**config.mk**
```make
export PLATFORM = asap7
export DESIGN_NAME = bus_sched
export DESIGN_NICKNAME = d
export VERILOG_FILES = /design/src/rtl/pygmy_bus_pkg.sv /design/src/rtl/bus_prio_arb.sv /design/src/rtl/bus_sched.sv
export SDC_FILE = /design/constraint.sdc
export NUM_CORES = 1
export LEC_CHECK = 0
export BUFFER_PORTS_ARGS = -buffer_cell BUFx2_ASAP7_75t_R
export CORE_MARGIN = 1
export CORE_UTILIZATION = 52
export CORNER = TC
export DETAILED_ROUTE_END_ITERATION = 7
export PLACE_DENSITY_LB_ADDON = 0.08
export SLEW_MARGIN = 20
export SYNTH_ARGS = -nofsm -noshare
export SYNTH_HDL_FRONTEND = slang
export SYNTH_SLANG_ARGS = --single-unit
```
**constraint.sdc**
```tcl
# times in ps, capacitances in fF
create_clock -name clk_i -period 780 [get_ports clk_i]
set_input_delay 0 -clock clk_i [delete_from_list [all_inputs] [get_ports clk_i]]
set_output_delay 0 -clock clk_i [all_outputs]
set_load 1 [all_outputs]
```
**src/rtl/pygmy_bus_pkg.sv**
```systemverilog
// Shared encodings for the PYGMY-V32I system-bus scheduler: access sizes,
// master indices and the scheduler FSM state type.
package pygmy_bus_pkg;

    localparam logic [1:0] HB_BYTE = 2'b00;
    localparam logic [1:0] HB_HALF = 2'b01;
    localparam logic [1:0] HB_WORD = 2'b10;

    localparam int M_DBG = 0;
    localparam int M_DAT = 1;
    localparam int M_IFU = 2;
    localparam int NUM_M = 3;

    typedef enum logic [1:0] {
        ST_IDLE   = 2'd0,
        ST_ACCESS = 2'd1,
        ST_WAIT   = 2'd2,
        ST_RESP   = 2'd3
    } state_t;

endpackage

```
**src/rtl/bus_prio_arb.sv**
```systemverilog
// Combinational fixed-priority arbiter (dbg > dat > ifu) where a starved
// fetch is promoted above dat but never above dbg. Output is one-hot or zero.
module bus_prio_arb
    import pygmy_bus_pkg::*;
(
    input  logic [NUM_M-1:0] req_i,
    input  logic             starve_hit_i,
    output logic [NUM_M-1:0] gnt_o
);

    always_comb begin
        gnt_o = '0;
        if (req_i[M_DBG]) begin
            gnt_o[M_DBG] = 1'b1;
        end else if (starve_hit_i && req_i[M_IFU]) begin
            gnt_o[M_IFU] = 1'b1;
        end else if (req_i[M_DAT]) begin
            gnt_o[M_DAT] = 1'b1;
        end else if (req_i[M_IFU]) begin
            gnt_o[M_IFU] = 1'b1;
        end
    end

endmodule

```
**src/rtl/bus_sched.sv**
```systemverilog
// Single-ported bus scheduler: arbitrates dbg/dat/ifu, sequences each access
// through ACCESS and RD_LAT wait cycles, and returns done/read data to the owner.
module bus_sched
    import pygmy_bus_pkg::*;
#(
    parameter int unsigned RD_LAT     = 1,
    parameter int unsigned STARVE_MAX = 4
) (
    input  logic        clk_i,
    input  logic        rst_i,
    input  logic        dbg_req_i,
    input  logic [31:0] dbg_addr_i,
    input  logic        dbg_we_i,
    input  logic [1:0]  dbg_hb_i,
    input  logic [31:0] dbg_wdata_i,
    input  logic        dat_req_i,
    input  logic [31:0] dat_addr_i,
    input  logic        dat_we_i,
    input  logic [1:0]  dat_hb_i,
    input  logic [31:0] dat_wdata_i,
    input  logic        ifu_req_i,
    input  logic [31:0] ifu_addr_i,
    output logic        dbg_gnt_o,
    output logic        dat_gnt_o,
    output logic        ifu_gnt_o,
    output logic        dbg_done_o,
    output logic        dat_done_o,
    output logic        ifu_done_o,
    output logic [31:0] rdata_o,
    output logic        busy_o,
    output logic        bus_en_o,
    output logic        bus_we_o,
    output logic [31:0] bus_addr_o,
    output logic [1:0]  bus_hb_o,
    output logic [31:0] bus_wdata_o,
    input  logic [31:0] bus_rdata_i,
    output logic [1:0]  state_o
);

    localparam int unsigned      CNT_W      = $clog2(RD_LAT + 1);
    localparam logic [CNT_W-1:0] WAIT_LAST  = CNT_W'(RD_LAT - 1);
    localparam logic [3:0]       STARVE_LIM = 4'(STARVE_MAX);

    state_t           state_q, state_d;
    logic [NUM_M-1:0] owner_q, owner_d;
    logic [31:0]      addr_q, addr_d;
    logic             we_q, we_d;
    logic [1:0]       hb_q, hb_d;
    logic [31:0]      wdata_q, wdata_d;
    logic [31:0]      rdata_q, rdata_d;
    logic [CNT_W-1:0] wait_cnt_q, wait_cnt_d;
    logic [3:0]       starve_q, starve_d;

    logic [NUM_M-1:0] req;
    logic [NUM_M-1:0] arb_gnt;
    logic [NUM_M-1:0] gnt;
    logic             arb_en;
    logic             starve_hit;

    // Handshake: a master holds req with a stable command; gnt pulses for one
    // cycle in the cycle its command is captured. Req still high afterwards is
    // a fresh request; dropping req before gnt withdraws it.
    always_comb begin
        req        = '0;
        req[M_DBG] = dbg_req_i;
        req[M_DAT] = dat_req_i;
        req[M_IFU] = ifu_req_i;
    end

    assign starve_hit = (starve_q == STARVE_LIM) && ifu_req_i;

    bus_prio_arb u_arb (
        .req_i        (req),
        .starve_hit_i (starve_hit),
        .gnt_o        (arb_gnt)
    );

    // Gating with rst_i keeps every grant low while reset is held.
    assign arb_en = ((state_q == ST_IDLE) || (state_q == ST_RESP)) && !rst_i;
    assign gnt    = arb_gnt & {NUM_M{arb_en}};

    always_comb begin
        state_d    = state_q;
        owner_d    = owner_q;
        addr_d     = addr_q;
        we_d       = we_q;
        hb_d       = hb_q;
        wdata_d    = wdata_q;
        rdata_d    = rdata_q;
        wait_cnt_d = wait_cnt_q;
        case (state_q)
            ST_IDLE, ST_RESP: begin
                owner_d = gnt;
                if (gnt[M_DBG]) begin
                    addr_d  = dbg_addr_i;
                    we_d    = dbg_we_i;
                    hb_d    = dbg_hb_i;
                    wdata_d = dbg_wdata_i;
                end else if (gnt[M_DAT]) begin
                    addr_d  = dat_addr_i;
                    we_d    = dat_we_i;
                    hb_d    = dat_hb_i;
                    wdata_d = dat_wdata_i;
                end else if (gnt[M_IFU]) begin
                    addr_d = ifu_addr_i;
                    we_d   = 1'b0;
                    hb_d   = HB_WORD;
                end
                state_d = (|gnt) ? ST_ACCESS : ST_IDLE;
            end
            ST_ACCESS: begin
                wait_cnt_d = '0;
                state_d    = we_q ? ST_RESP : ST_WAIT;
            end
            ST_WAIT: begin
                if (wait_cnt_q == WAIT_LAST) begin
                    rdata_d = bus_rdata_i;
                    state_d = ST_RESP;
                end else begin
                    wait_cnt_d = wait_cnt_q + 1'b1;
                end
            end
            default: state_d = ST_IDLE;
        endcase
    end

    // Only dat grants made while a fetch is waiting count toward starvation.
    always_comb begin
        starve_d = starve_q;
        if (!ifu_req_i || gnt[M_IFU]) begin
            starve_d = '0;
        end else if (gnt[M_DAT] && (starve_q != 4'hF)) begin
            starve_d = starve_q + 4'd1;
        end
    end

    always_ff @(posedge clk_i or posedge rst_i) begin
        if (rst_i) begin
            state_q    <= ST_IDLE;
            owner_q    <= '0;
            addr_q     <= '0;
            we_q       <= 1'b0;
            hb_q       <= HB_WORD;
            wdata_q    <= '0;
            rdata_q    <= '0;
            wait_cnt_q <= '0;
            starve_q   <= '0;
        end else begin
            state_q    <= state_d;
            owner_q    <= owner_d;
            addr_q     <= addr_d;
            we_q       <= we_d;
            hb_q       <= hb_d;
            wdata_q    <= wdata_d;
            rdata_q    <= rdata_d;
            wait_cnt_q <= wait_cnt_d;
            starve_q   <= starve_d;
        end
    end

    assign dbg_gnt_o   = gnt[M_DBG];
    assign dat_gnt_o   = gnt[M_DAT];
    assign ifu_gnt_o   = gnt[M_IFU];
    assign dbg_done_o  = (state_q == ST_RESP) && owner_q[M_DBG];
    assign dat_done_o  = (state_q == ST_RESP) && owner_q[M_DAT];
    assign ifu_done_o  = (state_q == ST_RESP) && owner_q[M_IFU];
    assign rdata_o     = rdata_q;
    assign busy_o      = (state_q != ST_IDLE);
    assign bus_en_o    = (state_q == ST_ACCESS);
    assign bus_we_o    = (state_q == ST_ACCESS) && we_q;
    assign bus_addr_o  = addr_q;
    assign bus_hb_o    = hb_q;
    assign bus_wdata_o = wdata_q;
    assign state_o     = state_q;

endmodule

```
**asap7_excerpts/config.mk**
```make
# Excerpt of asap7/config.mk
# The design's config.mk overrides what is set with ?=.
export DONT_USE_CELLS          = *x1p*_ASAP7* *xp*_ASAP7*
export DONT_USE_CELLS          += SDF* ICG*
export PLACE_DENSITY ?= 0.60
export MIN_ROUTING_LAYER       ?= M2
export MIN_CLK_ROUTING_LAYER   ?= M4
export MAX_ROUTING_LAYER       ?= M7
```
**asap7_excerpts/tech.lef**
```lef
# Excerpt of asap7/lef/asap7_tech_1x_201209.lef
LAYER M2
  TYPE ROUTING ;
  DIRECTION HORIZONTAL ;
  WIDTH 0.018 ;
  PITCH 0.045 0.036 ;
END M2
LAYER M3
  TYPE ROUTING ;
  DIRECTION VERTICAL ;
  PITCH 0.036 ;
  WIDTH 0.018 ;
END M3
LAYER M4
  TYPE ROUTING ;
  DIRECTION HORIZONTAL ;
  PITCH 0.048 ;
  WIDTH 0.024 ;
END M4
LAYER M5
  TYPE ROUTING ;
  DIRECTION VERTICAL ;
  PITCH 0.048 ;
  WIDTH 0.024 ;
END M5
LAYER M6
  TYPE ROUTING ;
  DIRECTION HORIZONTAL ;
  PITCH 0.064 ;
  WIDTH 0.032 ;
END M6
LAYER M7
  TYPE ROUTING ;
  DIRECTION VERTICAL ;
  PITCH 0.064 ;
  WIDTH 0.032 ;
  TYPE ROUTING ;
  DIRECTION VERTICAL ;
END M7
# Excerpt of asap7/lef/asap7sc7p5t_28_R_1x_220121a.lef
SITE asap7sc7p5t
  CLASS CORE ;
  SIZE 0.054 BY 0.270 ;
END asap7sc7p5t
```
**asap7_excerpts/setRC.tcl**
```tcl
# Excerpt of asap7/setRC.tcl
# Resistance in kohm and capacitance in fF, per um of wire. Final timing uses extracted values instead.
set_layer_rc -layer M2 -resistance 4.62311E-02 -capacitance 1.84542E-01
set_layer_rc -layer M3 -resistance 3.63251E-02 -capacitance 1.53955E-01
set_layer_rc -layer M4 -resistance 2.03083E-02 -capacitance 1.89434E-01
set_layer_rc -layer M5 -resistance 1.93005E-02 -capacitance 1.71593E-01
set_layer_rc -layer M6 -resistance 1.18619E-02 -capacitance 1.76146E-01
set_layer_rc -layer M7 -resistance 1.25311E-02 -capacitance 1.47030E-01
set_wire_rc -signal -resistance 3.23151E-02 -capacitance 1.73323E-01
set_wire_rc -clock -resistance 5.13971E-02 -capacitance 1.44549E-01
```
**asap7_excerpts/cells.lib**
```liberty
/* Parts of the Liberty data used for synthesis and timing (excerpt, values as in the source). It
   holds, for a selection of cell families, the type with the most instances after synthesis of run
   1. It also covers part of the worst setup path after synthesis of run 1. Some of that path's arcs
   have their delay table, with only the index points near the path's slews and loads. Of an arc's
   conditions, only those that set its delay on the path are kept. Units and nominal conditions, the
   same in each file, are given once. Other cells, attributes and tables are omitted. */
/* asap7/lib/NLDM/asap7sc7p5t_AO_RVT_TT_nldm_211120.lib.gz */
library (asap7sc7p5t_AO_RVT_TT_nldm_211120) {
  delay_model : table_lookup;
  capacitive_load_unit (1,ff);
  leakage_power_unit : "1pW";
  time_unit : "1ps";
  voltage_unit : "1V";
  nom_temperature : 25;
  nom_voltage : 0.7;
  operating_conditions (PVT_0P7V_25C) {
    process : 1;
    temperature : 25;
    voltage : 0.7;
  }
  lu_table_template (delay_template_7x7_x1) {
    variable_1 : input_net_transition;
    variable_2 : total_output_net_capacitance;
  }
  cell (AO21x1_ASAP7_75t_R) {
    area : 0.08748;
    leakage_power () {
      value : 121.333;
    }
    pin (Y) {
      direction : output;
      function : "(A1 * A2) + (B)";
    }
    pin (A1) {
      direction : input;
      capacitance : 0.556025;
    }
    pin (A2) {
      direction : input;
      capacitance : 0.57002;
    }
    pin (B) {
      direction : input;
      capacitance : 0.570737;
    }
  }
  cell (AO221x2_ASAP7_75t_R) {
    area : 0.16038;
    pin (Y) {
      direction : output;
      function : "(A1 * A2) + (B1 * B2) + (C)";
      timing () {
        related_pin : "C";
        timing_sense : positive_unate;
        timing_type : combinational;
        when : "(A1 * !A2 * !B1 * !B2)";
        cell_rise (delay_template_7x7_x1) {
          index_1 ("5, 10");
          index_2 ("1.44, 2.88, 5.76");
          values ( \
            "20.6989, 24.2393, 30.4424", \
            "22.423, 25.9632, 32.172" \
          );
        }
      }
    }
    pin (A1) {
      direction : input;
      capacitance : 0.47135;
    }
    pin (A2) {
      direction : input;
      capacitance : 0.437134;
    }
    pin (B1) {
      direction : input;
      capacitance : 0.517559;
    }
    pin (B2) {
      direction : input;
      capacitance : 0.484716;
    }
    pin (C) {
      direction : input;
      capacitance : 0.481283;
    }
  }
}
/* asap7/lib/NLDM/asap7sc7p5t_INVBUF_RVT_TT_nldm_220122.lib.gz */
library (asap7sc7p5t_INVBUF_RVT_TT_nldm_211120) {
  lu_table_template (delay_template_7x7_x1) {
    variable_1 : input_net_transition;
    variable_2 : total_output_net_capacitance;
  }
  cell (BUFx2_ASAP7_75t_R) {
    area : 0.0729;
    leakage_power () {
      value : 136.426;
    }
    pin (Y) {
      direction : output;
      function : "A";
    }
    pin (A) {
      direction : input;
      capacitance : 0.534279;
    }
  }
  cell (BUFx3_ASAP7_75t_R) {
    area : 0.08748;
    pin (Y) {
      direction : output;
      function : "A";
      timing () {
        related_pin : "A";
        timing_sense : positive_unate;
        timing_type : combinational;
        cell_rise (delay_template_7x7_x1) {
          index_1 ("20, 40");
          index_2 ("1.44, 2.88, 5.76, 11.52");
          values ( \
            "20.3993, 22.7706, 26.961, 34.7612", \
            "25.6271, 28.069, 32.3295, 40.228" \
          );
        }
      }
    }
    pin (A) {
      direction : input;
      capacitance : 0.62959;
    }
  }
  cell (INVx1_ASAP7_75t_R) {
    area : 0.04374;
    leakage_power () {
      value : 51.1588;
    }
    pin (Y) {
      direction : output;
      function : "!A";
    }
    pin (A) {
      direction : input;
      capacitance : 0.619928;
    }
  }
  cell (INVx2_ASAP7_75t_R) {
    area : 0.05832;
    pin (Y) {
      direction : output;
      function : "!A";
      timing () {
        related_pin : "A";
        timing_sense : negative_unate;
        timing_type : combinational;
        cell_rise (delay_template_7x7_x1) {
          index_1 ("10, 20, 40");
          index_2 ("2.88, 5.76, 11.52");
          values ( \
            "11.1874, 16.9408, 28.3718", \
            "14.8192, 20.7805, 32.1129", \
            "20.0835, 27.8112, 39.6002" \
          );
        }
      }
    }
    pin (A) {
      direction : input;
      capacitance : 1.19281;
    }
  }
}
/* asap7/lib/NLDM/asap7sc7p5t_OA_RVT_TT_nldm_211120.lib.gz */
library (asap7sc7p5t_OA_RVT_TT_nldm_211120) {
  cell (OA21x2_ASAP7_75t_R) {
    area : 0.10206;
    leakage_power () {
      value : 177.822;
    }
    pin (Y) {
      direction : output;
      function : "(A1 * B) + (A2 * B)";
    }
    pin (A1) {
      direction : input;
      capacitance : 0.554684;
    }
    pin (A2) {
      direction : input;
      capacitance : 0.584891;
    }
    pin (B) {
      direction : input;
      capacitance : 0.572654;
    }
  }
}
/* asap7/lib/NLDM/asap7sc7p5t_SEQ_RVT_TT_nldm_220123.lib */
library (asap7sc7p5t_SEQ_RVT_TT_nldm_220123) {
  cell (DFFASRHQNx1_ASAP7_75t_R) {
    area : 0.37908;
    leakage_power () {
      value : 288.555;
    }
    pin (QN) {
      direction : output;
      function : "IQN";
    }
    pin (CLK) {
      direction : input;
      capacitance : 0.462899;
    }
    pin (D) {
      direction : input;
      capacitance : 0.561679;
    }
    pin (RESETN) {
      direction : input;
      capacitance : 0.73979;
    }
    pin (SETN) {
      direction : input;
      capacitance : 1.07945;
    }
    ff (IQN,IQNN) {
      clear : "!SETN";
      clocked_on : "CLK";
      next_state : "!D";
      preset : "!RESETN";
    }
  }
}
/* asap7/lib/NLDM/asap7sc7p5t_SIMPLE_RVT_TT_nldm_211120.lib.gz */
library (asap7sc7p5t_SIMPLE_RVT_TT_nldm_211120) {
  lu_table_template (delay_template_7x7_x1) {
    variable_1 : input_net_transition;
    variable_2 : total_output_net_capacitance;
  }
  cell (OR3x2_ASAP7_75t_R) {
    area : 0.10206;
    pin (Y) {
      direction : output;
      function : "(A) + (B) + (C)";
      timing () {
        related_pin : "C";
        timing_sense : positive_unate;
        timing_type : combinational;
        cell_fall (delay_template_7x7_x1) {
          index_1 ("10, 20");
          index_2 ("2.88, 5.76, 11.52");
          values ( \
            "40.3225, 46.9183, 57.9874", \
            "42.3487, 48.9779, 60.0371" \
          );
        }
      }
    }
    pin (A) {
      direction : input;
      capacitance : 0.59146;
    }
    pin (B) {
      direction : input;
      capacitance : 0.551112;
    }
    pin (C) {
      direction : input;
      capacitance : 0.58047;
    }
  }
  cell (XNOR2x2_ASAP7_75t_R) {
    area : 0.16038;
    pin (Y) {
      direction : output;
      function : "(A * B) + (!A * !B)";
      timing () {
        related_pin : "A";
        timing_sense : negative_unate;
        timing_type : combinational;
        when : "!B";
        cell_rise (delay_template_7x7_x1) {
          index_1 ("10, 20, 40");
          index_2 ("5.76, 11.52");
          values ( \
            "39.6059, 51.1662", \
            "42.1273, 53.6845", \
            "46.2383, 57.7968" \
          );
        }
      }
    }
    pin (A) {
      direction : input;
      capacitance : 0.972655;
    }
    pin (B) {
      direction : input;
      capacitance : 0.940348;
    }
  }
}
```
# Cells and area after synthesis of run 1, for the excerpt's cell types
[synth_cells_by_type]
columns = ["cell_type", "n", "area_um2"]
rows = [
  ["INVx1", 115, 5.030],
  ["DFFASRHQNx1", 108, 40.941],
  ["OA21x2", 68, 6.940],
  ["AO21x1", 68, 5.949],
  ["BUFx2", 36, 2.624],
  ["AO221x2", 20, 3.208],
  ["BUFx3", 11, 0.962],
  ["XNOR2x2", 1, 0.160],
  ["OR3x2", 1, 0.102],
  ["INVx2", 1, 0.058],
  ["other types (23)", 151, 18.050],
  ["all cells", 580, 84.025],
]

# Cell delays on the worst setup path before layout of run 1
# Ideal clock, no wire load.
[synth_path_start]
kind = "reg-to-reg"
launch_clk_at_ps = 0.0
[synth_arcs]
columns = ["cell_type", "arc", "edges", "in_slew_ps", "fanout", "output_load_fF", "arc_delay_ps", "t_out_ps"]
rows = [
  ["DFFASRHQNx1", "CLK -> QN", "rise -> fall", 0.0, 1, 1.20, 54.5, 54.5],
  ["BUFx6f", "A -> Y", "fall -> fall", 25.6, 10, 6.30, 25.5, 80.0],
  ["XNOR2x2", "A -> Y", "fall -> rise", 12.2, 9, 7.42, 43.5, 123.6],
  ["INVx3", "A -> Y", "rise -> fall", 38.3, 7, 4.30, 16.8, 140.4],
  ["OR3x2", "C -> Y", "fall -> fall", 18.6, 4, 2.92, 42.2, 182.5],
  ["INVx2", "A -> Y", "fall -> rise", 19.7, 6, 4.04, 17.1, 199.7],
  ["BUFx3", "A -> Y", "rise -> rise", 21.6, 10, 5.26, 26.7, 226.3],
  ["AND2x2", "B -> Y", "rise -> rise", 19.7, 1, 0.47, 21.6, 247.9],
  ["AO221x2", "C -> Y", "rise -> rise", 7.8, 1, 0.56, 19.5, 267.5],
]
[synth_path_end]
t_arrival_ps = 267.5
required_time_ps = 759.4
setup_slack_ps = 491.9

==> impl_metrics.prom, run 1 <==
# TYPE chip_impl_metric gauge
chip_impl_info{name="worstReg2RegStart",value="state_o[1]"} 1
chip_impl_metric{name="static-leakage-power",unit="nW"} 110
chip_impl_metric{name="synth_area",unit="µm²"} 84.0
chip_impl_info{name="critical_path.startpoint",value="state_o[1]"} 1
chip_impl_metric{name="die_y",unit="µm"} 14.7
chip_impl_info{name="combinational_family_with_the_most_area_after_synthesis",value="compound AO/OA/AOI/OAI gates"} 1
chip_impl_metric{name="synth_top_area_share",unit=""} 0.487
chip_impl_info{name="tritoncts",value="built"} 1
chip_impl_metric{name="power_frac_comb",unit=""} 0.625
chip_impl_metric{name="intPower",unit="W"} 0.000678
chip_impl_metric{name="postSynthRegisterBits",unit=""} 108
chip_impl_metric{name="drt_pass1_iterations",unit=""} 5
chip_impl_metric{name="area_share_of_and_or_nand_nor_cells_after_synthesis",unit=""} 0.103
chip_impl_metric{name="post_drt_wl_per_cell",unit="µm"} 2.47
chip_impl_metric{name="netSwitchingFraction",unit=""} 0.376
chip_impl_metric{name="worstSkewPairLatency",unit="ps"} 71
chip_impl_info{name="timing_worst_setup_path_type",value="reg -> out"} 1
chip_impl_metric{name="whs",unit="ps"} -15.6
chip_impl_metric{name="area_growth_syn_to_layout",unit="%"} 76.1
chip_impl_metric{name="synthArstFlopShare",unit=""} 1.00
chip_impl_metric{name="first_pass_grt_wire_length",unit="µm"} 4020
chip_impl_metric{name="tightestPinTransition",unit="ps"} 252
chip_impl_info{name="sort_of_element_at_the_end_of_the_critical_path",value="output port"} 1
chip_impl_metric{name="r2r.worst_path.cells",unit=""} 8
chip_impl_metric{name="finalWeightedCongestion",unit=""} 0.596
chip_impl_metric{name="clk_pin_slew",unit="ps"} 36
chip_impl_metric{name="layout-drive-gt1-share",unit=""} 0.673
chip_impl_metric{name="worst-endpoint-arrival",unit="ps"} 558
chip_impl_metric{name="core-area",unit="µm²"} 157
chip_impl_metric{name="fin_ws",unit="ps"} 222
chip_impl_info{name="most-common-layout-cells",value="780 x BUFx2_ASAP7_75t_R, 114 x INVx1_ASAP7_75t_R, 108 x DFFASRHQNx1_ASAP7_75t_R, 108 x TIEHIx1_ASAP7_75t_R"} 1
chip_impl_metric{name="skew",unit="ps"} 5.96
chip_impl_metric{name="fmaxAchievable",unit="MHz"} 1790
chip_impl_metric{name="synthAdderAreaFrac",unit=""} 0
chip_impl_metric{name="num-nets-final",unit=""} 1639
chip_impl_metric{name="antenna_cells_inserted",unit=""} 0
chip_impl_metric{name="synthesized_netlist_cell_count",unit=""} 580
chip_impl_metric{name="critical_path.n_buffers_inverters",unit=""} 1
chip_impl_metric{name="cap_viol_max_count",unit=""} 0
chip_impl_metric{name="hpwlAfterDp",unit="µm"} 1730
chip_impl_metric{name="timing.setup.tns",unit="ps"} 0
chip_impl_metric{name="fillerInstances",unit=""} 379
chip_impl_metric{name="detailroute.via_count",unit=""} 10900
chip_impl_metric{name="drc",unit=""} 0
chip_impl_metric{name="grt_max_degree",unit=""} 84
chip_impl_info{name="failed_checks",value="hold timing"} 1
chip_impl_metric{name="global_route.overflow_total",unit=""} 0
chip_impl_metric{name="period_share",unit=""} 0.716
chip_impl_metric{name="clock_power_share",unit=""} 0.088
chip_impl_metric{name="drt_iter0_drc",unit=""} 332
chip_impl_metric{name="final_design_area_no_fill",unit="µm²"} 148
chip_impl_metric{name="total_detailed_routing_wirelength",unit="µm"} 3780
chip_impl_metric{name="worstPathMaxFanout",unit=""} 37
chip_impl_metric{name="detailed_place.area",unit="µm²"} 110
chip_impl_metric{name="synth_compound_area_frac",unit=""} 0.299
chip_impl_info{name="crit_path_cell_trace",value="XNOR2x2 > NAND2x2 > NOR2x1 > BUFx2"} 1
chip_impl_info{name="clk_root_buffer_cell",value="BUFx4_ASAP7_75t_R"} 1
chip_impl_metric{name="die_area",unit="µm²"} 216
chip_impl_metric{name="grtUsageTotal",unit=""} 0.146
chip_impl_info{name="crit_slowest_cell",value="NOR2x1_ASAP7_75t_R"} 1
chip_impl_metric{name="finalCriticalPeriod",unit="ps"} 558
chip_impl_metric{name="buffer_ports.inserted",unit=""} 311
chip_impl_metric{name="vdd_ir_drop_max",unit="mV"} 2.54
chip_impl_metric{name="synthDistinctLibCells",unit=""} 33
chip_impl_metric{name="cts_inserted_buffers",unit=""} 9
chip_impl_metric{name="core.rowCount",unit=""} 46
chip_impl_metric{name="numClockSinks",unit=""} 108
chip_impl_metric{name="slew-limit-headroom",unit=""} 0.213
chip_impl_metric{name="crit_cells",unit=""} 4
chip_impl_metric{name="die_width",unit="µm"} 14.7
chip_impl_metric{name="power.density",unit="nW/µm²"} 7340
chip_impl_metric{name="setup-violations-final",unit=""} 0
chip_impl_metric{name="post_cts.repair.setup_buffers",unit=""} 0
chip_impl_info{name="synth-main-ff-cell",value="DFFASRHQNx1_ASAP7_75t_R"} 1
chip_impl_metric{name="yosysSeqAreaShare",unit=""} 0.487
chip_impl_metric{name="buffer_levels_on_the_longest_clock_path",unit=""} 2
chip_impl_metric{name="dp_slack",unit="ps"} 312
chip_impl_metric{name="route.antenna.remaining_nets",unit=""} 0
chip_impl_metric{name="parity_gate_share_of_the_synthesized_area_counting_xor_and_xnor_cells",unit=""} 0.00191
chip_impl_metric{name="timing.final.max_slew_violations",unit=""} 0
chip_impl_metric{name="cts_resized",unit=""} 0
chip_impl_metric{name="number_of_global_route_vias_before_repair",unit=""} 8302
chip_impl_metric{name="dp.cells",unit=""} 1044
chip_impl_metric{name="hold_viol",unit=""} 14
chip_impl_info{name="holdCritStartpoint",value="dbg_wdata_i[0]"} 1
chip_impl_info{name="cp_top_family",value="simple AND/OR/NAND/NOR gates"} 1
chip_impl_metric{name="ios",unit=""} 312
chip_impl_info{name="final_common_cell",value="BUFx2_ASAP7_75t_R"} 1
chip_impl_metric{name="seq_power_share",unit=""} 0.287
chip_impl_metric{name="timing.critical_path.slowest_cell_delay",unit="ps"} 134
chip_impl_info{name="run_status",value="finished, violations left"} 1
chip_impl_metric{name="synth_area_per_cell",unit="µm²"} 0.145
chip_impl_metric{name="initial_utilization",unit=""} 0.535
chip_impl_metric{name="h_tree_levels",unit=""} 3
chip_impl_metric{name="required_time_reported_for_the_critical_path_endpoint",unit="ps"} 780
chip_impl_info{name="grt_setup_unrepaired",value="false"} 1
chip_impl_metric{name="synth-warning-count",unit=""} 1
chip_impl_metric{name="hold_path_cell_cnt",unit=""} 4
chip_impl_metric{name="power_switching",unit="W"} 0.000408
chip_impl_info{name="crit_start_category",value="flip-flop"} 1
chip_impl_metric{name="route.detailed.vias_per_inst",unit=""} 7.09
chip_impl_info{name="synth_largest_area_cell",value="DFFASRHQNx1_ASAP7_75t_R"} 1
chip_impl_metric{name="finalNonFillerCells",unit=""} 1533
chip_impl_info{name="hold_path.class",value="in -> reg"} 1
chip_impl_info{name="synth_top_cells_by_area",value="DFFASRHQNx1_ASAP7_75t_R 49%, OA21x2_ASAP7_75t_R 8.3%, AO21x1_ASAP7_75t_R 7.1%, OA222x2_ASAP7_75t_R 6.7%, INVx1_ASAP7_75t_R 6.0%"} 1
## routing by layer
layer / wire [µm] / GRT usage
M4: 690 / 0.0623
M3: 1930 / 0.303
M6: 3 / 0
M2: 876 / 0.287
M7: 4 / 0
M5: 277 / 0.0634
## worst register-to-register path, stage by stage (launching register included)
cell                     delay [ps]
DFFASRHQNx1_ASAP7_75t_R          89
XNOR2x2_ASAP7_75t_R              92
INVx3_ASAP7_75t_R                41
OR3x2_ASAP7_75t_R                94
INVx2_ASAP7_75t_R                95
AND2x2_ASAP7_75t_R               47
AO221x1_ASAP7_75t_R              22
BUFx2_ASAP7_75t_R                20
BUFx2_ASAP7_75t_R                17
## synthesized netlist by cell type (all sizes together), types with 2 or more instances
| cell | number |
|---|---|
| INV | 117 |
| DFFASRHQN | 108 |
| AO21 | 68 |
| OA21 | 68 |
| BUF | 49 |
| AND2 | 35 |
| AND4 | 32 |
| AO221 | 32 |
| OA222 | 32 |
| NOR2 | 7 |
| OR3 | 7 |
| NAND2 | 4 |
| AND3 | 3 |
| OA211 | 3 |
| AOI22 | 2 |
| OAI21 | 2 |
| OR2 | 2 |
## through the flow
stage          total power [W]  utilization
6_report               0.00109        0.943
2_1_floorplan         0.000650            -
5_1_grt                0.00111        0.943
4_1_cts               0.000944        0.818
3_3_place_gp          0.000766        0.704
3_5_place_dp          0.000773        0.704
## kinds of logic after synthesis
kind of cell | after synthesis
compound gates | 212
xor+xnor | 1
buf+inv | 166
flops | 108
other cells | 1
simple gates | 92
## final cells by class
class                      instances  area [µm²]  share of cell area
clock buffer                       9       0.919             0.00621
clock inverter                     7        1.43             0.00966
inverter                         117        5.19              0.0351
multi-input combinational        305        34.0               0.230
sequential                       108        40.9               0.277
tap                               92        2.68              0.0181
tie                              108        4.72              0.0319
timing repair buffer             787        58.1               0.392
## final timing paths
kind	to	slack, ps
setup / recovery	dat_gnt_o	222
hold / removal	bus_wdata_o[0]	-16
setup reg to reg	bus_wdata_o[4]	248
hold reg to reg	owner_q[0]	61
max in group asynchronous	bus_wdata_o[8]	647
min in group asynchronous	bus_addr_o[4]	5
## power groups by stage
stage,clock network [W],logic (W),registers [W]
final,0.0000950,0.000679,0.000312
after detailed placement,0,0.000462,0.000311
after floorplan,0,0.000342,0.000307
after CTS,0.0000906,0.000549,0.000305
after global routing,0.0000972,0.000695,0.000313
after global placement,0,0.000457,0.000309
## registers in the layout (all words and copies together), names as in the netlist
| signal | count |
|---|---|
| bus_hb_o | 2 |
| starve_q | 4 |
| owner_q | 3 |
| bus_wdata_o | 32 |
| we_q | 1 |
| state_o | 2 |
| rdata_o | 32 |
| bus_addr_o | 32 |
## timing repair
action / CTS / global route
hold buffers: 213 / 256
endpoints found under the setup margin: 0 / 0
hold endpoints to repair: 129 / 102
Power figures use the tool's default switching activity.
==> run 2, diff against run 1 <==
--- a/config.mk
+++ b/config.mk
@@ -7,7 +7,7 @@
 export LEC_CHECK = 0
 export BUFFER_PORTS_ARGS = -buffer_cell BUFx2_ASAP7_75t_R
 export CORE_MARGIN = 1
-export CORE_UTILIZATION = 52
+export CORE_UTILIZATION = 49
 export CORNER = TC
 export DETAILED_ROUTE_END_ITERATION = 7
 export PLACE_DENSITY_LB_ADDON = 0.08
==> constraint.sdc (replaced) <==
# times in ps, capacitances in fF
create_clock -name clk_i -period 540 [get_ports clk_i]
set_input_delay 0 -clock clk_i [delete_from_list [all_inputs] [get_ports clk_i]]
set_output_delay 0 -clock clk_i [all_outputs]
set_load 1 [all_outputs]
==> run 2 against run 1 <==
The flow now finishes without violations. Flip-flop and latch count is the same. Clock skew shrank 1.2 ps. Die area grew 5.3%. Largest cell class unchanged. First-iteration DRC count shrank 8.7%. Combinational power grew 33%. Critical endpoint is now bus_wdata_o[11].
==> impl_metrics.prom, run 2 (synthesis gave the netlist of run 1 again) <==
# TYPE chip_impl_metric gauge
chip_impl_info{name="run_status",value="complete, no violations"} 1
chip_impl_metric{name="worstSkewPairLatency",unit="ps"} 67
chip_impl_metric{name="detailed_place.area",unit="µm²"} 111
chip_impl_metric{name="num-nets-final",unit=""} 1582
chip_impl_metric{name="area_growth_syn_to_layout",unit="%"} 69.8
chip_impl_metric{name="fmaxAchievable",unit="MHz"} 1960
chip_impl_metric{name="hold_viol",unit=""} 0
chip_impl_metric{name="buffer_ports.inserted",unit=""} 311
chip_impl_metric{name="worstPathMaxFanout",unit=""} 40
chip_impl_metric{name="route.antenna.remaining_nets",unit=""} 0
chip_impl_metric{name="post_cts.repair.setup_buffers",unit=""} 0
chip_impl_metric{name="first_pass_grt_wire_length",unit="µm"} 4020
chip_impl_metric{name="static-leakage-power",unit="nW"} 105
chip_impl_metric{name="power.density",unit="nW/µm²"} 10300
chip_impl_info{name="sort_of_element_at_the_end_of_the_critical_path",value="flip-flop"} 1
chip_impl_metric{name="cts_inserted_buffers",unit=""} 9
chip_impl_metric{name="final_design_area_no_fill",unit="µm²"} 143
chip_impl_metric{name="core.rowCount",unit=""} 48
chip_impl_metric{name="grt_max_degree",unit=""} 76
chip_impl_metric{name="r2r.worst_path.cells",unit=""} 8
chip_impl_info{name="grt_setup_unrepaired",value="false"} 1
chip_impl_metric{name="cap_viol_max_count",unit=""} 0
chip_impl_metric{name="grtUsageTotal",unit=""} 0.136
chip_impl_metric{name="core-area",unit="µm²"} 169
chip_impl_metric{name="vdd_ir_drop_max",unit="mV"} 3.06
chip_impl_metric{name="drt_pass1_iterations",unit=""} 4
chip_impl_metric{name="layout-drive-gt1-share",unit=""} 0.660
chip_impl_info{name="holdCritStartpoint",value="ifu_addr_i[13]"} 1
chip_impl_metric{name="slew-limit-headroom",unit=""} 0.252
chip_impl_metric{name="route.detailed.vias_per_inst",unit=""} 6.59
chip_impl_metric{name="clk_pin_slew",unit="ps"} 32
chip_impl_metric{name="buffer_levels_on_the_longest_clock_path",unit=""} 2
chip_impl_info{name="dr.max_layer_used",value="M5"} 1
chip_impl_metric{name="timing.setup.tns",unit="ps"} 0
chip_impl_metric{name="die_width",unit="µm"} 15.1
chip_impl_info{name="most-common-layout-cells",value="725 x BUFx2_ASAP7_75t_R, 114 x INVx1_ASAP7_75t_R, 108 x DFFASRHQNx1_ASAP7_75t_R, 108 x TIEHIx1_ASAP7_75t_R"} 1
chip_impl_info{name="worstReg2RegStart",value="state_o[1]"} 1
chip_impl_info{name="final_common_cell",value="BUFx2_ASAP7_75t_R"} 1
chip_impl_metric{name="required_time_reported_for_the_critical_path_endpoint",unit="ps"} 593
chip_impl_metric{name="hpwlAfterDp",unit="µm"} 1750
chip_impl_info{name="tritoncts",value="built"} 1
chip_impl_metric{name="route.layer.m2.wl",unit="µm"} 816
chip_impl_metric{name="finalCriticalPeriod",unit="ps"} 511
chip_impl_metric{name="numClockSinks",unit=""} 108
chip_impl_metric{name="antenna_cells_inserted",unit=""} 0
chip_impl_metric{name="number_of_global_route_vias_before_repair",unit=""} 8461
chip_impl_metric{name="whs",unit="ps"} 2.87
chip_impl_metric{name="initial_utilization",unit=""} 0.496
chip_impl_metric{name="drc",unit=""} 0
chip_impl_metric{name="fin_ws",unit="ps"} 28.8
chip_impl_metric{name="timing.final.max_slew_violations",unit=""} 0
chip_impl_info{name="r2r-end",value="bus_wdata_o[11]"} 1
chip_impl_info{name="clk_root_buffer_cell",value="BUFx4_ASAP7_75t_R"} 1
chip_impl_metric{name="post_drt_wl_per_cell",unit="µm"} 2.06
chip_impl_metric{name="global_route.overflow_total",unit=""} 0
chip_impl_info{name="hold_path_end",value="bus_addr_o[13]"} 1
chip_impl_metric{name="detailroute.via_count",unit=""} 9758
chip_impl_info{name="timing_worst_setup_path_type",value="reg -> reg"} 1
chip_impl_metric{name="period_share",unit=""} 0.947
chip_impl_metric{name="skew",unit="ps"} 4.80
chip_impl_metric{name="dp_slack",unit="ps"} 73.8
chip_impl_metric{name="ios",unit=""} 312
chip_impl_metric{name="setup.reg_to_reg.worst_slack",unit="ps"} 29
chip_impl_metric{name="finalWeightedCongestion",unit=""} 0.596
chip_impl_info{name="crit_start_category",value="flip-flop"} 1
chip_impl_metric{name="tightestPinTransition",unit="ps"} 239
chip_impl_metric{name="die_area",unit="µm²"} 228
chip_impl_metric{name="die_y",unit="µm"} 15.1
chip_impl_metric{name="h_tree_levels",unit=""} 3
chip_impl_metric{name="wl_m4",unit="µm"} 462
chip_impl_metric{name="hold_path_cell_cnt",unit=""} 5
chip_impl_metric{name="total_detailed_routing_wirelength",unit="µm"} 3050
chip_impl_metric{name="worst-endpoint-arrival",unit="ps"} 564
chip_impl_metric{name="setup-violations-final",unit=""} 0
chip_impl_info{name="hold_path.class",value="in -> reg"} 1
chip_impl_metric{name="drt_iter0_drc",unit=""} 303
chip_impl_metric{name="m3RoutedLength",unit="µm"} 1590
## run 2: worst max path at each step
stage,from,to
2_1_floorplan,rst_i,bus_hb_o[1]
3_3_place_gp,state_o[1],starve_q[0]
3_5_place_dp,state_o[1],bus_wdata_o[2]
4_1_cts,state_o[1],dat_gnt_o
5_1_grt,state_o[1],dbg_gnt_o
6_report,state_o[1],bus_wdata_o[11]
## run 2: critical path, stage by stage (launching register included)
cell                     delay [ps]
DFFASRHQNx1_ASAP7_75t_R          82
XNOR2x2_ASAP7_75t_R              89
INVx3_ASAP7_75t_R                30
OR3x2_ASAP7_75t_R                92
INVx2_ASAP7_75t_R                89
AND2x2_ASAP7_75t_R               39
AO221x1_ASAP7_75t_R              20
BUFx2_ASAP7_75t_R                19
BUFx2_ASAP7_75t_R                17
## run 2: layout make-up
type | instances | area (µm²)
clock inverters | 5 | 0.452
flip-flops and latches | 108 | 40.9
tie cells | 108 | 4.72
multi-input cells | 305 | 34.1
repair buffers | 730 | 53.4
inverters | 117 | 5.19
well taps | 96 | 2.80
clock buffers | 11 | 1.06
fillers | 677 | 26.7
## run 2: power breakdown
group | switching, W | leakage, nW | internal [W]
sequential | 0.0000414 | 19.4 | 0.000403
clock | 0.0000813 | 1.75 | 0.0000389
combinational | 0.000398 | 83.8 | 0.000502
total | 0.000521 | 105 | 0.000944
## run 2: metal layers
metal  track usage  up-vias
M1               -     3526
M2           0.273     4951
M3           0.275     1064
M4          0.0567      217
M5          0.0668        0
M6               0        0
M7               0        -
## run 2: repair_timing
action,CTS,global route
hold buffers,216,196
resized for setup,0,1
endpoints found under the hold margin,177,118
endpoints found under the setup margin,0,1
## run 2: stage by stage
step,std cells,power [W],util
after floorplan,687,0.000938,-
after global placement,1050,0.00111,0.654
after detailed placement,1050,0.00112,0.654
after CTS,1282,0.00136,0.756
after global routing,1480,0.00151,0.842
final,1480,0.00147,0.842
